**src/rtl/decoy_cfg_sequencer.sv**
```systemverilog
// Decoy reconfiguration sequencer: streams an RNG pattern table into the decoy dpram,
// latches the table length, then issues a stretched reg_enable commit followed by a quiet gap.
module decoy_cfg_sequencer #(
    parameter int unsigned ENABLE_HOLD = 16,
    parameter int unsigned ENABLE_GAP  = 16,
    parameter int unsigned WORDS_MAX   = 8
) (
    input  logic        s_axil_aclk,
    input  logic        s_axil_aresetn,
    input  logic        cmd_valid,
    output logic        cmd_ready,
    input  logic [1:0]  cmd_op,
    input  logic        tbl_tvalid,
    output logic        tbl_tready,
    input  logic [31:0] tbl_tdata,
    input  logic        tbl_tlast,
    output logic        rng_wen_o,
    output logic [2:0]  rng_addr_o,
    output logic [31:0] rng_din_o,
    output logic [5:0]  max_addr_o,
    output logic        reg_enable_o,
    output logic        busy_o,
    output logic        done_o,
    output logic        err_overflow_o
);

    localparam int unsigned CntMax = (ENABLE_HOLD > ENABLE_GAP) ? ENABLE_HOLD : ENABLE_GAP;
    localparam int unsigned CntW   = $clog2(CntMax + 1);
    localparam int unsigned AddrW  = (WORDS_MAX > 1) ? $clog2(WORDS_MAX) : 1;

    typedef enum logic [2:0] {StIdle, StLoad, StDrain, StPulse, StGap} state_t;

    state_t            state;
    logic [CntW-1:0]   cnt;
    logic [AddrW-1:0]  wcnt;
    logic              last_word;

    assign cmd_ready  = (state == StIdle);
    assign tbl_tready = (state == StLoad) || (state == StDrain);
    assign busy_o     = (state != StIdle);
    assign last_word  = (32'(wcnt) == WORDS_MAX - 1);

    // cnt tracks commit cycles already issued (PULSE) or quiet cycles elapsed (GAP).
    // A load enters PULSE with cnt=0 so reg_enable rises one cycle after the final write;
    // COMMIT_ONLY has no pending write and raises reg_enable straight away.
    always_ff @(posedge s_axil_aclk) begin
        if (!s_axil_aresetn) begin
            state          <= StIdle;
            cnt            <= '0;
            wcnt           <= '0;
            rng_wen_o      <= 1'b0;
            rng_addr_o     <= '0;
            rng_din_o      <= '0;
            max_addr_o     <= '0;
            reg_enable_o   <= 1'b0;
            done_o         <= 1'b0;
            err_overflow_o <= 1'b0;
        end else begin
            rng_wen_o <= 1'b0;
            done_o    <= 1'b0;
            case (state)
                StIdle: begin
                    if (cmd_valid) begin
                        case (cmd_op)
                            2'd1: begin
                                state          <= StLoad;
                                wcnt           <= '0;
                                err_overflow_o <= 1'b0;
                            end
                            2'd2: begin
                                state        <= StPulse;
                                reg_enable_o <= 1'b1;
                                cnt          <= CntW'(1);
                            end
                            default: ;
                        endcase
                    end
                end
                StLoad: begin
                    if (tbl_tvalid) begin
                        rng_wen_o  <= 1'b1;
                        rng_addr_o <= 3'(wcnt);
                        rng_din_o  <= tbl_tdata;
                        wcnt       <= wcnt + 1'b1;
                        if (tbl_tlast) begin
                            max_addr_o <= 6'((32'(wcnt) + 32'd1) * 32'd8);
                            state      <= StPulse;
                            cnt        <= '0;
                        end else if (last_word) begin
                            err_overflow_o <= 1'b1;
                            max_addr_o     <= '0;
                            state          <= StDrain;
                        end
                    end
                end
                StDrain: begin
                    if (tbl_tvalid && tbl_tlast) begin
                        state <= StPulse;
                        cnt   <= '0;
                    end
                end
                StPulse: begin
                    if (cnt == CntW'(ENABLE_HOLD)) begin
                        reg_enable_o <= 1'b0;
                        cnt          <= CntW'(1);
                        state        <= StGap;
                    end else begin
                        reg_enable_o <= 1'b1;
                        cnt          <= cnt + 1'b1;
                    end
                end
                StGap: begin
                    if (cnt == CntW'(ENABLE_GAP)) begin
                        state  <= StIdle;
                        done_o <= 1'b1;
                    end else begin
                        cnt <= cnt + 1'b1;
                    end
                end
                default: state <= StIdle;
            endcase
        end
    end

endmodule

```
**config.mk**
```make
export PLATFORM = asap7
export DESIGN_NAME = decoy_cfg_sequencer
export DESIGN_NICKNAME = d
export VERILOG_FILES = /design/src/rtl/decoy_cfg_sequencer.sv
export SDC_FILE = /design/constraint.sdc
export NUM_CORES = 1
export LEC_CHECK = 0
export ABC_AREA = 1
export BUFFER_PORTS_ARGS = -buffer_cell BUFx2_ASAP7_75t_R
export CAP_MARGIN = 40
export CORE_ASPECT_RATIO = 1.1
export CORE_UTILIZATION = 57
export CORNER = WC
export DETAILED_ROUTE_END_ITERATION = 6
export PLACE_DENSITY = 0.87
export SYNTH_ARGS = -nofsm -noshare
export SYNTH_HDL_FRONTEND = slang
export SYNTH_SLANG_ARGS = --single-unit
```
**constraint.sdc**
```tcl
# times in ps, capacitances in fF
create_clock -name s_axil_aclk -period 800 [get_ports s_axil_aclk]
set_input_delay 160 -clock s_axil_aclk [delete_from_list [all_inputs] [get_ports s_axil_aclk]]
set_output_delay 160 -clock s_axil_aclk [all_outputs]
set_load 5 [all_outputs]
```
After elaboration in Yosys (flattened, before gate mapping)
Index checks and enable logic that the tools add are counted.
Widths: inputs -> output; s select.
{"block": "totals", "regBits": 56, "in_bits": 39}
{"block": "op_classes", "add_sub_neg": 3, "eq_ne": 21, "n_mux": 35, "n_reduce_logical": 17}
{"operator": "$mux 5", "count": 7}
{"operator": "$mux 3", "count": 10}
{"operator": "$pmux 5 s5", "count": 1}
{"operator": "$ne 2x2->1 const B", "count": 8}
{"operator": "$pmux 3 s5", "count": 1}
{"operator": "$reduce_and 7->1", "count": 2}
{"operator": "$mux 6", "count": 2}
{"operator": "$pmux 3 s2", "count": 2}
{"operator": "$mux 1", "count": 10}
{"operator": "$add 3x1->3 const B", "count": 2}
{"operator": "$eq 3x2->1 const B", "count": 2}
{"operator": "$eq 3x3->1 const B", "count": 2}
{"operator": "$ne 2x1->1 const B", "count": 3}
{"operator": "$reduce_and 2->1", "count": 3}
{"operator": "$reduce_and 3->1", "count": 2}
{"operator": "$reduce_and 6->1", "count": 1}
{"operator": "$reduce_bool 2->1", "count": 3}
{"operator": "$add 5x1->5 const B", "count": 1}
{"operator": "$eq 5x5->1 const B", "count": 1}
{"operator": "$reduce_bool 5->1", "count": 1}
{"operator": "$pmux 1 s2", "count": 2}
{"operator": "$reduce_and 4->1", "count": 1}
{"operator": "$eq 3x1->1 const B", "count": 1}
{"operator": "$logic_not 3->1", "count": 1}
{"operator": "7 further kinds", "count": 7}

Depth between registers and ports, before layout
Gate-level depths: netlist of the first run.
{"block": "depth", "depth_word": 5, "depth_mapped": 8, "mapped_depth_nobuf": 8}

Least setup slack after synthesis of the first run
OpenSTA, ideal clock, no wires.
{"block": "synth_path", "path_type": "register to output", "start": "register state[1]", "end": "output port tbl_tready", "t_arrival_ps": 274.6, "required_time_ps": 640.0, "setup_slack_ps": 365.4, "path_stages_with_launch": 5, "path_buffers": 0, "cell_sequence": "DFFHQNx1 > INVx1 > AND3x1 > NOR2x1 > INVx1"}
{"block": "synth_between", "elab_chain_cells": 2}
{"item": "start, declared", "line_no": "33", "text": "state_t state;"}
{"item": "start signal, assigned", "line_no": "48", "text": "state <= StIdle;"}
{"item": "start signal, assigned", "line_no": "66", "text": "state <= StLoad;"}
{"item": "start signal, assigned", "line_no": "71", "text": "state <= StPulse;"}
{"item": "$eq 3x1->1 / $eq 3x2->1 (equally long branches)", "line_no": "39", "text": "assign tbl_tready = (state == StLoad) || (state == StDrain);"}
{"item": "$logic_or 1x1->1 *", "line_no": "39"}
{"item": "end, declared", "line_no": "14", "text": "output logic tbl_tready,"}
Mark *: on every way between the ends. The rest lies on a longest branch, timed or not.

Worst setup path in the final report of the first run
Ends and elaborated chain as after synthesis.

==> flow_summary.yaml, run 1 <==
final_layout:
  fin_nets: 421
  final_layout_size_suffix_gt1_share_pct: 48.6
  syn_to_final_growth_pct: 21.5
  antennaDiodeCount: 0
timing:
  fin_crit_sh_pct: 72.4
  fmaxAchievable_mhz: 1730
  skew_ps: 9.55
  finalHoldViolCount: 0
  relSlewSlack_pct: 35.9
  fin_crit_ps: 579
  worstMarginPinSlew_ps: 205
  setup_viol: 0
  tns_ps: 0
  rsz0062_at_grt: "no"
  slew_violations: 0
  postLayoutSetupSlackWorst_ps: 221
floorplanning:
  ioPinCount: 87
  start_util_pct: 58.4
  die_w_um: 9.73
  die_area_um2: 102
  core_um2: 64.2
  rows: 31
  die_h_um: 10.5
routing:
  dr.pass1.iters: 3
  wl_m2_um: 263
  antenna_left: 0
  vias: 2627
  drc: 0
  wl_um: 664
  vias_per_cell: 5.90
  m3WireLength_um: 311
  wl_m4_um: 47
  drt_iter0_markers: 22
  wire_per_inst_um: 1.49
setup_path:
  r2r_cells: 8
  startpoint_type: "flop"
  critical-path-top-delay-family: "buffers and inverters"
  cp_slowest_cell: "DFFHQNx1"
  cpMostUsedCell: "INVx1"
  worstPathCellList: "INVx1 -> AND3x1 -> NOR2x1 -> INVx1 -> BUFx2"
  cp.depth: 5
  critPathKind: "flop to output port"
  required_ps: 640
  cp_max_fo: 4
  max_stage_delay_ps: 116
  endpoint_kind: "output port"
  cp.arrival_ps: 419
  crit_buf_inv: 3
logic_synthesis:
  synth_seq_cells: 53
  synth_commonest_cells: "OA21x2, INVx1, DFFHQNx1"
  async_flop_share_pct: 0
  syn_inst: 305
  yosysSeqAreaShare_pct: 41.2
  synth_top_flop_cell: "DFFHQNx1"
  synth.top_cell.area_share_pct: 41.2
  synth.avg_cell_area_um2: 0.123
  yosysMostFrequentCell: "OA21x2"
  synth_area_leaders: "DFFHQNx1, OA21x2, INVx1, AOI21x1, NAND2x1"
  syn-cell-area_um2: 37.5
  yosysWarnings: 1
  ys_types: 26
  synth_top_area_cell: "DFFHQNx1"
grt:
  grt_usage_pct: 8.10
  grt_pass1_vias: 2583
  grt_max_degree: 38
  grt_pass1_wl_um: 1100
  overflow: 0
cts:
  numCtsBuffers: 5
  clk_latency_ps: 85
  cts_buffer_depth: 2
  htree_levels: 2
  cts_hold_buf: 0
  cts_setup_buffers: 0
  ctsResizeCount: 0
  cts-root-buf: "BUFx2"
  clk_transition_reported_paths_ps: 68
  cts_tree: "done"
  clock_sinks: 53
place:
  place_ws_ps: 243
  globalplace.congestion: 0.530
  numPortBuffers: 83
  dp_hpwl_um: 527
outcome:
  status: "completed"
power:
  leakagePower_nw: 597
  power.density_nw_per_um2: 5750
  peakVddDrop_uv: 1740
hold_path:
  hold_depth: 1
  hp-class: "flop to flop"
run:
  cap_violations: 0
[worst reg2reg max path: cells and delay by family (launching register included)]
kind | cells | stage delay, ps
AO/OA/AOI/OAI | 1 | 36
buffers and inverters | 1 | 102
flip-flops | 1 | 118
AND/OR/NAND/NOR | 6 | 314
[final timing paths]
kind / end / slack (ps) / startpoint
hold / removal: err_overflow_o / 76 / err_overflow_o
setup / recovery: tbl_tready / 221 / state[1]
hold reg to reg: err_overflow_o / 76 / err_overflow_o
setup reg to reg: max_addr_o[3] / 237 / state[2]
[layout make-up]
cell class / instances / area [µm²]
Clock buffer: 8 / 1.31
Fill cell: 337 / 18.6
Timing Repair Buffer: 84 / 6.12
Inverter: 65 / 2.95
Tap cell: 62 / 1.81
Tie cell: 3 / 0.131
Sequential cell: 53 / 15.5
Multi-Input combinational cell: 170 / 17.8
[metrics by stage]
step / instances / utilization, % / total power, mW / hold WS, ps / instance area (µm²)
after global routing: 445 / 71.0 / 0.271 / 81.6 / 45.5
after CTS: 445 / 71.0 / 0.263 / 76.5 / 45.5
after detailed placement: 437 / 68.9 / 0.220 / 78.3 / 44.2
after floorplan: 307 / - / 0.199 / 75.6 / 37.6
final: 445 / 71.0 / 0.262 / 75.8 / 45.5
after global placement: 437 / 68.9 / 0.220 / 78.4 / 44.2
[kinds of logic (layout without fill, tap and decap cells)]
kind of cell    after synthesis  count (layout)  share of synthesized area, %
compound gates              108             108                          30.4
xor+xnor                      2               2                         0.855
buf+inv                      81             157                          11.3
flops                        53              53                          41.2
other cells                   1               3                         0.117
simple gates                 60              60                          16.1
[state kept, by name (all words and copies together), names as in the netlist]
register        count
reg_enable_o        1
wcnt                3
done_o              1
cnt                 5
rng_addr_o          3
rng_din_o          32
rng_wen_o           1
state               3
err_overflow_o      1
max_addr_o          3
[where the power goes]
group          internal (mW)  switching (mW)  leakage (nW)
registers             0.0870         0.00756           138
clock network         0.0256          0.0191          25.5
logic                 0.0463          0.0758           433
total                  0.159           0.102           597
[layer usage]
metal | up-vias | global-route usage [%] | share of wire [%]
M2 | 1327 | 17.3 | 40
M7 | - | 0 | 0
M6 | 0 | 0 | 0
M4 | 52 | 2.74 | 7.1
M1 | 1108 | - | -
M3 | 140 | 16.1 | 47
M5 | 0 | 3.36 | 6.2
[cell usage in the layout (no fill, tap or decap)]
master and n:
AND2x2 11, AND2x4 1, AND3x1 4, AO21x1 7, AOI21x1 18, AOI22x1 1
BUFx2 90, BUFx24 2, DFFHQNx1 53, INVx1 62, INVx2 1, INVx4 2
NAND2x1 15, NAND2x2 3, NAND3x1 6, NOR2x1 13, NOR2x2 2, OA211x2 1
OA21x2 70, OAI21x1 11, OR2x2 1, OR3x1 3, OR4x1 1, TIELOx1 3
XOR2x2 2
(Power assumes the default switching activity.)
==> run 2: changes to the inputs <==
--- a/config.mk
+++ b/config.mk
@@ -9,10 +9,10 @@
 export BUFFER_PORTS_ARGS = -buffer_cell BUFx2_ASAP7_75t_R
 export CAP_MARGIN = 40
 export CORE_ASPECT_RATIO = 1.1
-export CORE_UTILIZATION = 57
+export CORE_UTILIZATION = 48
 export CORNER = WC
 export DETAILED_ROUTE_END_ITERATION = 6
-export PLACE_DENSITY = 0.87
+export PLACE_DENSITY = 0.78
 export SYNTH_ARGS = -nofsm -noshare
 export SYNTH_HDL_FRONTEND = slang
 export SYNTH_SLANG_ARGS = --single-unit
==> constraint.sdc (replaced) <==
# times in ps, capacitances in fF
create_clock -name s_axil_aclk -period 460 [get_ports s_axil_aclk]
set_input_delay 92 -clock s_axil_aclk [delete_from_list [all_inputs] [get_ports s_axil_aclk]]
set_output_delay 92 -clock s_axil_aclk [all_outputs]
set_load 5 [all_outputs]
==> flow_summary.yaml, run 2 (synthesis results as in run 1) <==
setup_path:
  reg2reg_from: "state[2]"
  endpoint_kind: "flop"
  cp.arrival_ps: 515
  cp_slowest_cell: "DFFHQNx1"
  critPathKind: "flop to flop"
  crit_buf_inv: 3
  required_ps: 522
  startpoint_type: "flop"
  worstPathCellList: "BUFx3 -> NAND2x2 -> NOR2x2 -> BUFx2 -> NAND2x2 -> BUFx2 -> OA21x2 -> OA21x2"
  max_stage_delay_ps: 98
  crit_start: "state[2]"
  critical-path-top-delay-family: "buffers and inverters"
  cp_max_fo: 10
routing:
  antenna_left: 0
  vias: 2699
  dr.pass1.iters: 2
  top_layer: "M5"
  m3WireLength_um: 333
  vias_per_cell: 5.79
  wire_per_inst_um: 1.54
  wl_m4_um: 63
  drc: 0
  drt_iter0_markers: 68
  wl_m2_um: 281
  wl_um: 716
timing:
  finalHoldViolCount: 0
  relSlewSlack_pct: 37.0
  fin_crit_ps: 453
  slew_violations: 0
  fin_crit_sh_pct: 98.5
  worstMarginPinSlew_ps: 202
  postLayoutSetupSlackWorst_ps: 6.91
  tns_ps: 0
  worst_hold_slack_ps: 50.8
  setup_viol: 0
  fmaxAchievable_mhz: 2210
  skew_ps: 9.94
final_layout:
  fin_nets: 437
  top_register: "rng_din_o"
  final_layout_size_suffix_gt1_share_pct: 51.8
  most-common-layout-cells: "BUFx2, OA21x2, INVx1"
  layout.cells.most_common: "BUFx2"
  syn_to_final_growth_pct: 24.5
  final_area_um2: 46.7
  largest_register_ffs: 32
  largest_registers: "rng_din_o: 32 flops, cnt: 5 flops"
  antennaDiodeCount: 0
  instances_no_fill: 466
  fin_util_pct: 60.7
run:
  cap_violations: 0
grt:
  grt_usage_pct: 7.50
  grt_pass1_vias: 2633
  grt_max_degree: 36
  grt_pass1_wl_um: 1150
  overflow: 0
outcome:
  status: "completed"
cts:
  clock_sinks: 53
  clk_transition_reported_paths_ps: 72
  clk_latency_ps: 85
  htree_levels: 2
  numCtsBuffers: 5
  cts_tree: "done"
  cts-root-buf: "BUFx2"
  cts_buffer_depth: 2
place:
  placed_area_um2: 44.7
  numPortBuffers: 83
  dp_hpwl_um: 549
  placedCellCount: 446
  place_ws_ps: 21.6
  globalplace.congestion: 0.522
floorplanning:
  die_w_um: 10.4
  die_area_um2: 118
  ioPinCount: 87
  die_h_um: 11.3
  rows: 34
  core_um2: 76.8
  start_util_pct: 48.8
hold_path:
  hp-start: "tbl_tdata[8]"
  hp-class: "input pin to flop"
power:
  leakagePower_nw: 619
  peakVddDrop_uv: 2260
  power.density_nw_per_um2: 9570
  power_mw: 0.447
run 2: timing repair:
action / in CTS / in global routing
hold buffers: 0 / 0
resized for setup: 7 / 4
gates cloned: 0 / 0
setup buffers: 7 / 6
setup endpoints to repair: 1 / 10
pin swaps: 1 / 2
endpoints found under the hold margin: 0 / 0
run 2: where the power goes:
group	switching (mW)	internal [mW]	total, mW	leakage (nW)
logic	0.141	0.0947	0.236	471
clock network	0.0319	0.0168	0.0486	10.0
registers	0.0105	0.152	0.162	139
total	0.183	0.263	0.447	619
run 2: worst paths after layout:
| kind | end | slack (ps) | cells past startpoint |
|---|---|---|---|
| min | rng_din_o[8] | 51 | 3 |
| max | rng_din_o[6] | 7 | 8 |
| min reg2reg | err_overflow_o | 79 | 1 |
| max reg2reg | rng_din_o[6] | 7 | 8 |
run 2: final cells by class:
cell class,count,area [µm²]
clock buffers,6,0.569
clock inverters,1,0.0729
fillers,399,30.2
inverters,65,2.97
multi-input cells,170,17.8
flip-flops and latches,53,15.5
well taps,68,1.98
tie cells,3,0.131
repair buffers,100,7.63
run 2: tightest hold or removal path: stages:
cell and delay (ps):
BUFx2 23, OA21x2 34, OA21x2 23
run 2: layer usage:
metal	vias to the layer above	GRT usage (%)
M7	-	0
M6	0	0
M5	0	3.09
M4	47	2.57
M3	131	14.8
M2	1382	16.3
M1	1139	-
==> run 3: changes to the inputs <==
--- a/config.mk
+++ b/config.mk
@@ -9,10 +9,10 @@
 export BUFFER_PORTS_ARGS = -buffer_cell BUFx2_ASAP7_75t_R
 export CAP_MARGIN = 40
 export CORE_ASPECT_RATIO = 1.1
-export CORE_UTILIZATION = 48
+export CORE_UTILIZATION = 53
 export CORNER = WC
 export DETAILED_ROUTE_END_ITERATION = 6
-export PLACE_DENSITY = 0.78
+export PLACE_DENSITY = 0.82
 export SYNTH_ARGS = -nofsm -noshare
 export SYNTH_HDL_FRONTEND = slang
 export SYNTH_SLANG_ARGS = --single-unit
==> constraint.sdc (replaced) <==
# times in ps, capacitances in fF
create_clock -name s_axil_aclk -period 425 [get_ports s_axil_aclk]
set_input_delay 85 -clock s_axil_aclk [delete_from_list [all_inputs] [get_ports s_axil_aclk]]
set_output_delay 85 -clock s_axil_aclk [all_outputs]
set_load 5 [all_outputs]
==> flow_summary.yaml, run 3 (synthesis results as in run 1) <==
timing:
  relSlewSlack_pct: 39.0
  fin_crit_sh_pct: 106
  postLayoutSetupSlackWorst_ps: -23.9
  slew_violations: 0
  fmaxAchievable_mhz: 2230
  worstMarginPinSlew_ps: 195
  fin_crit_ps: 449
  rsz0062_at_grt: "yes"
  setup_viol: 10
  finalHoldViolCount: 0
  skew_ps: 9.18
routing:
  wire_per_inst_um: 1.59
  drc: 0
  dr.pass1.iters: 4
  vias_per_cell: 6.05
  antenna_left: 0
  vias: 2857
  wl_um: 751
  drt_iter0_markers: 56
cts:
  htree_levels: 2
  clk_latency_ps: 85
  clk_transition_reported_paths_ps: 71
  cts-root-buf: "BUFx2"
  cts_tree: "done"
  clock_sinks: 53
  cts_buffer_depth: 2
  numCtsBuffers: 5
place:
  dp_hpwl_um: 548
  place_ws_ps: 13.8
  placedCellCount: 445
  globalplace.congestion: 0.541
  numPortBuffers: 83
grt:
  grt_max_degree: 36
  grt_usage_pct: 8.20
  overflow: 0
  grt_pass1_wl_um: 1160
  grt_pass1_vias: 2760
floorplanning:
  die_w_um: 10.0
  core_um2: 69.1
  start_util_pct: 54.3
  ioPinCount: 87
  rows: 32
  die_h_um: 10.8
  die_area_um2: 108
final_layout:
  fin_util_pct: 70.5
  final_layout_size_suffix_gt1_share_pct: 53.7
  final-seq-area_um2: 15.5
  syn_to_final_growth_pct: 29.7
  largest_register_ffs: 32
  largest_registers: "rng_din_o: 32 flops, cnt: 5 flops"
  layout.cells.most_common: "BUFx2"
  antennaDiodeCount: 0
  fillers: 360
  instances_no_fill: 472
  top_register: "rng_din_o"
  multi_input_area_um2: 18.2
  fin_nets: 446
  most-common-layout-cells: "BUFx2, OA21x2, INVx1"
setup_path:
  cp.arrival_ps: 514
  rrSetupSlack_ps: -24
  cp_max_fo: 4
  startpoint_type: "flop"
  required_ps: 490
  endpoint_kind: "flop"
  critPathKind: "flop to flop"
power:
  power.density_nw_per_um2: 11100
  peakVddDrop_uv: 3140
  leakagePower_nw: 671
outcome:
  status: "complete, but fails checks"
  violations: "negative setup slack"
hold_path:
  hp-class: "input pin to flop"
run:
  cap_violations: 0
-- run 3: timing repair --
action | in CTS | in global routing
pin swaps | 2 | 10
cloned | 0 | 2
endpoints found under the setup margin | 4 | 39
setup buffers | 10 | 7
resized for setup | 20 | 19
hold buffers | 0 | 0
-- run 3: area by class of cell --
cell class	count	area share [%]
sequential	53	31.8
multi-input combinational	170	37.3
timing repair buffer	109	18.6
clock buffer	7	1.89
clock inverter	1	0.150
tap	64	3.84
tie	3	0.270
inverter	65	6.14
-- run 3: critical path: stages, from the launching register on --
cell      delay (ps)
DFFHQNx1         109
BUFx3             41
NAND2x2           18
BUFx6f            32
NOR2x2            21
BUFx3             32
BUFx6f            26
AOI22x1           24
NAND2x1           39
INVx2             28
AOI21x1           19
OA21x2            38
-- run 3: per-layer routing --
layer | GRT usage, % | part of all wire, % | vias to the layer above | wire (µm)
M6 | 0 | 0 | 0 | 0
M7 | 0 | 0 | - | 0
M5 | 3.17 | 5.7 | 0 | 43
M1 | - | - | 1156 | -
M2 | 16.5 | 36 | 1499 | 273
M3 | 17.3 | 49 | 149 | 368
M4 | 2.88 | 8.7 | 53 | 65
-- run 3: path summary, 6_finish.rpt --
check,end,cells after the start,startpoint
setup / recovery,wcnt[1],11,state[1]
hold / removal,err_overflow_o,3,s_axil_aresetn
setup reg to reg,wcnt[1],11,state[1]
hold reg to reg,err_overflow_o,1,err_overflow_o
-- run 3: per-stage QoR --
step / power, mW / cell area [µm²] / hold WS, ps / TNS (ps)
after floorplan: 0.374 / 37.6 / 75.6 / 0
after CTS: 0.513 / 47.2 / 18.5 / -30.8
after global routing: 0.556 / 48.7 / 13.5 / -419
after detailed placement: 0.420 / 44.8 / 80.1 / 0
after global placement: 0.418 / 44.8 / 77.6 / 0
final: 0.540 / 48.7 / 20.0 / -128
-- run 3: power breakdown --
| part | switching (mW) | total [mW] | internal (mW) | leakage (nW) |
|---|---|---|---|---|
| Combinational | 0.165 | 0.296 | 0.131 | 515 |
| Sequential | 0.0109 | 0.175 | 0.164 | 138 |
| Clock | 0.0366 | 0.0688 | 0.0322 | 17.6 |
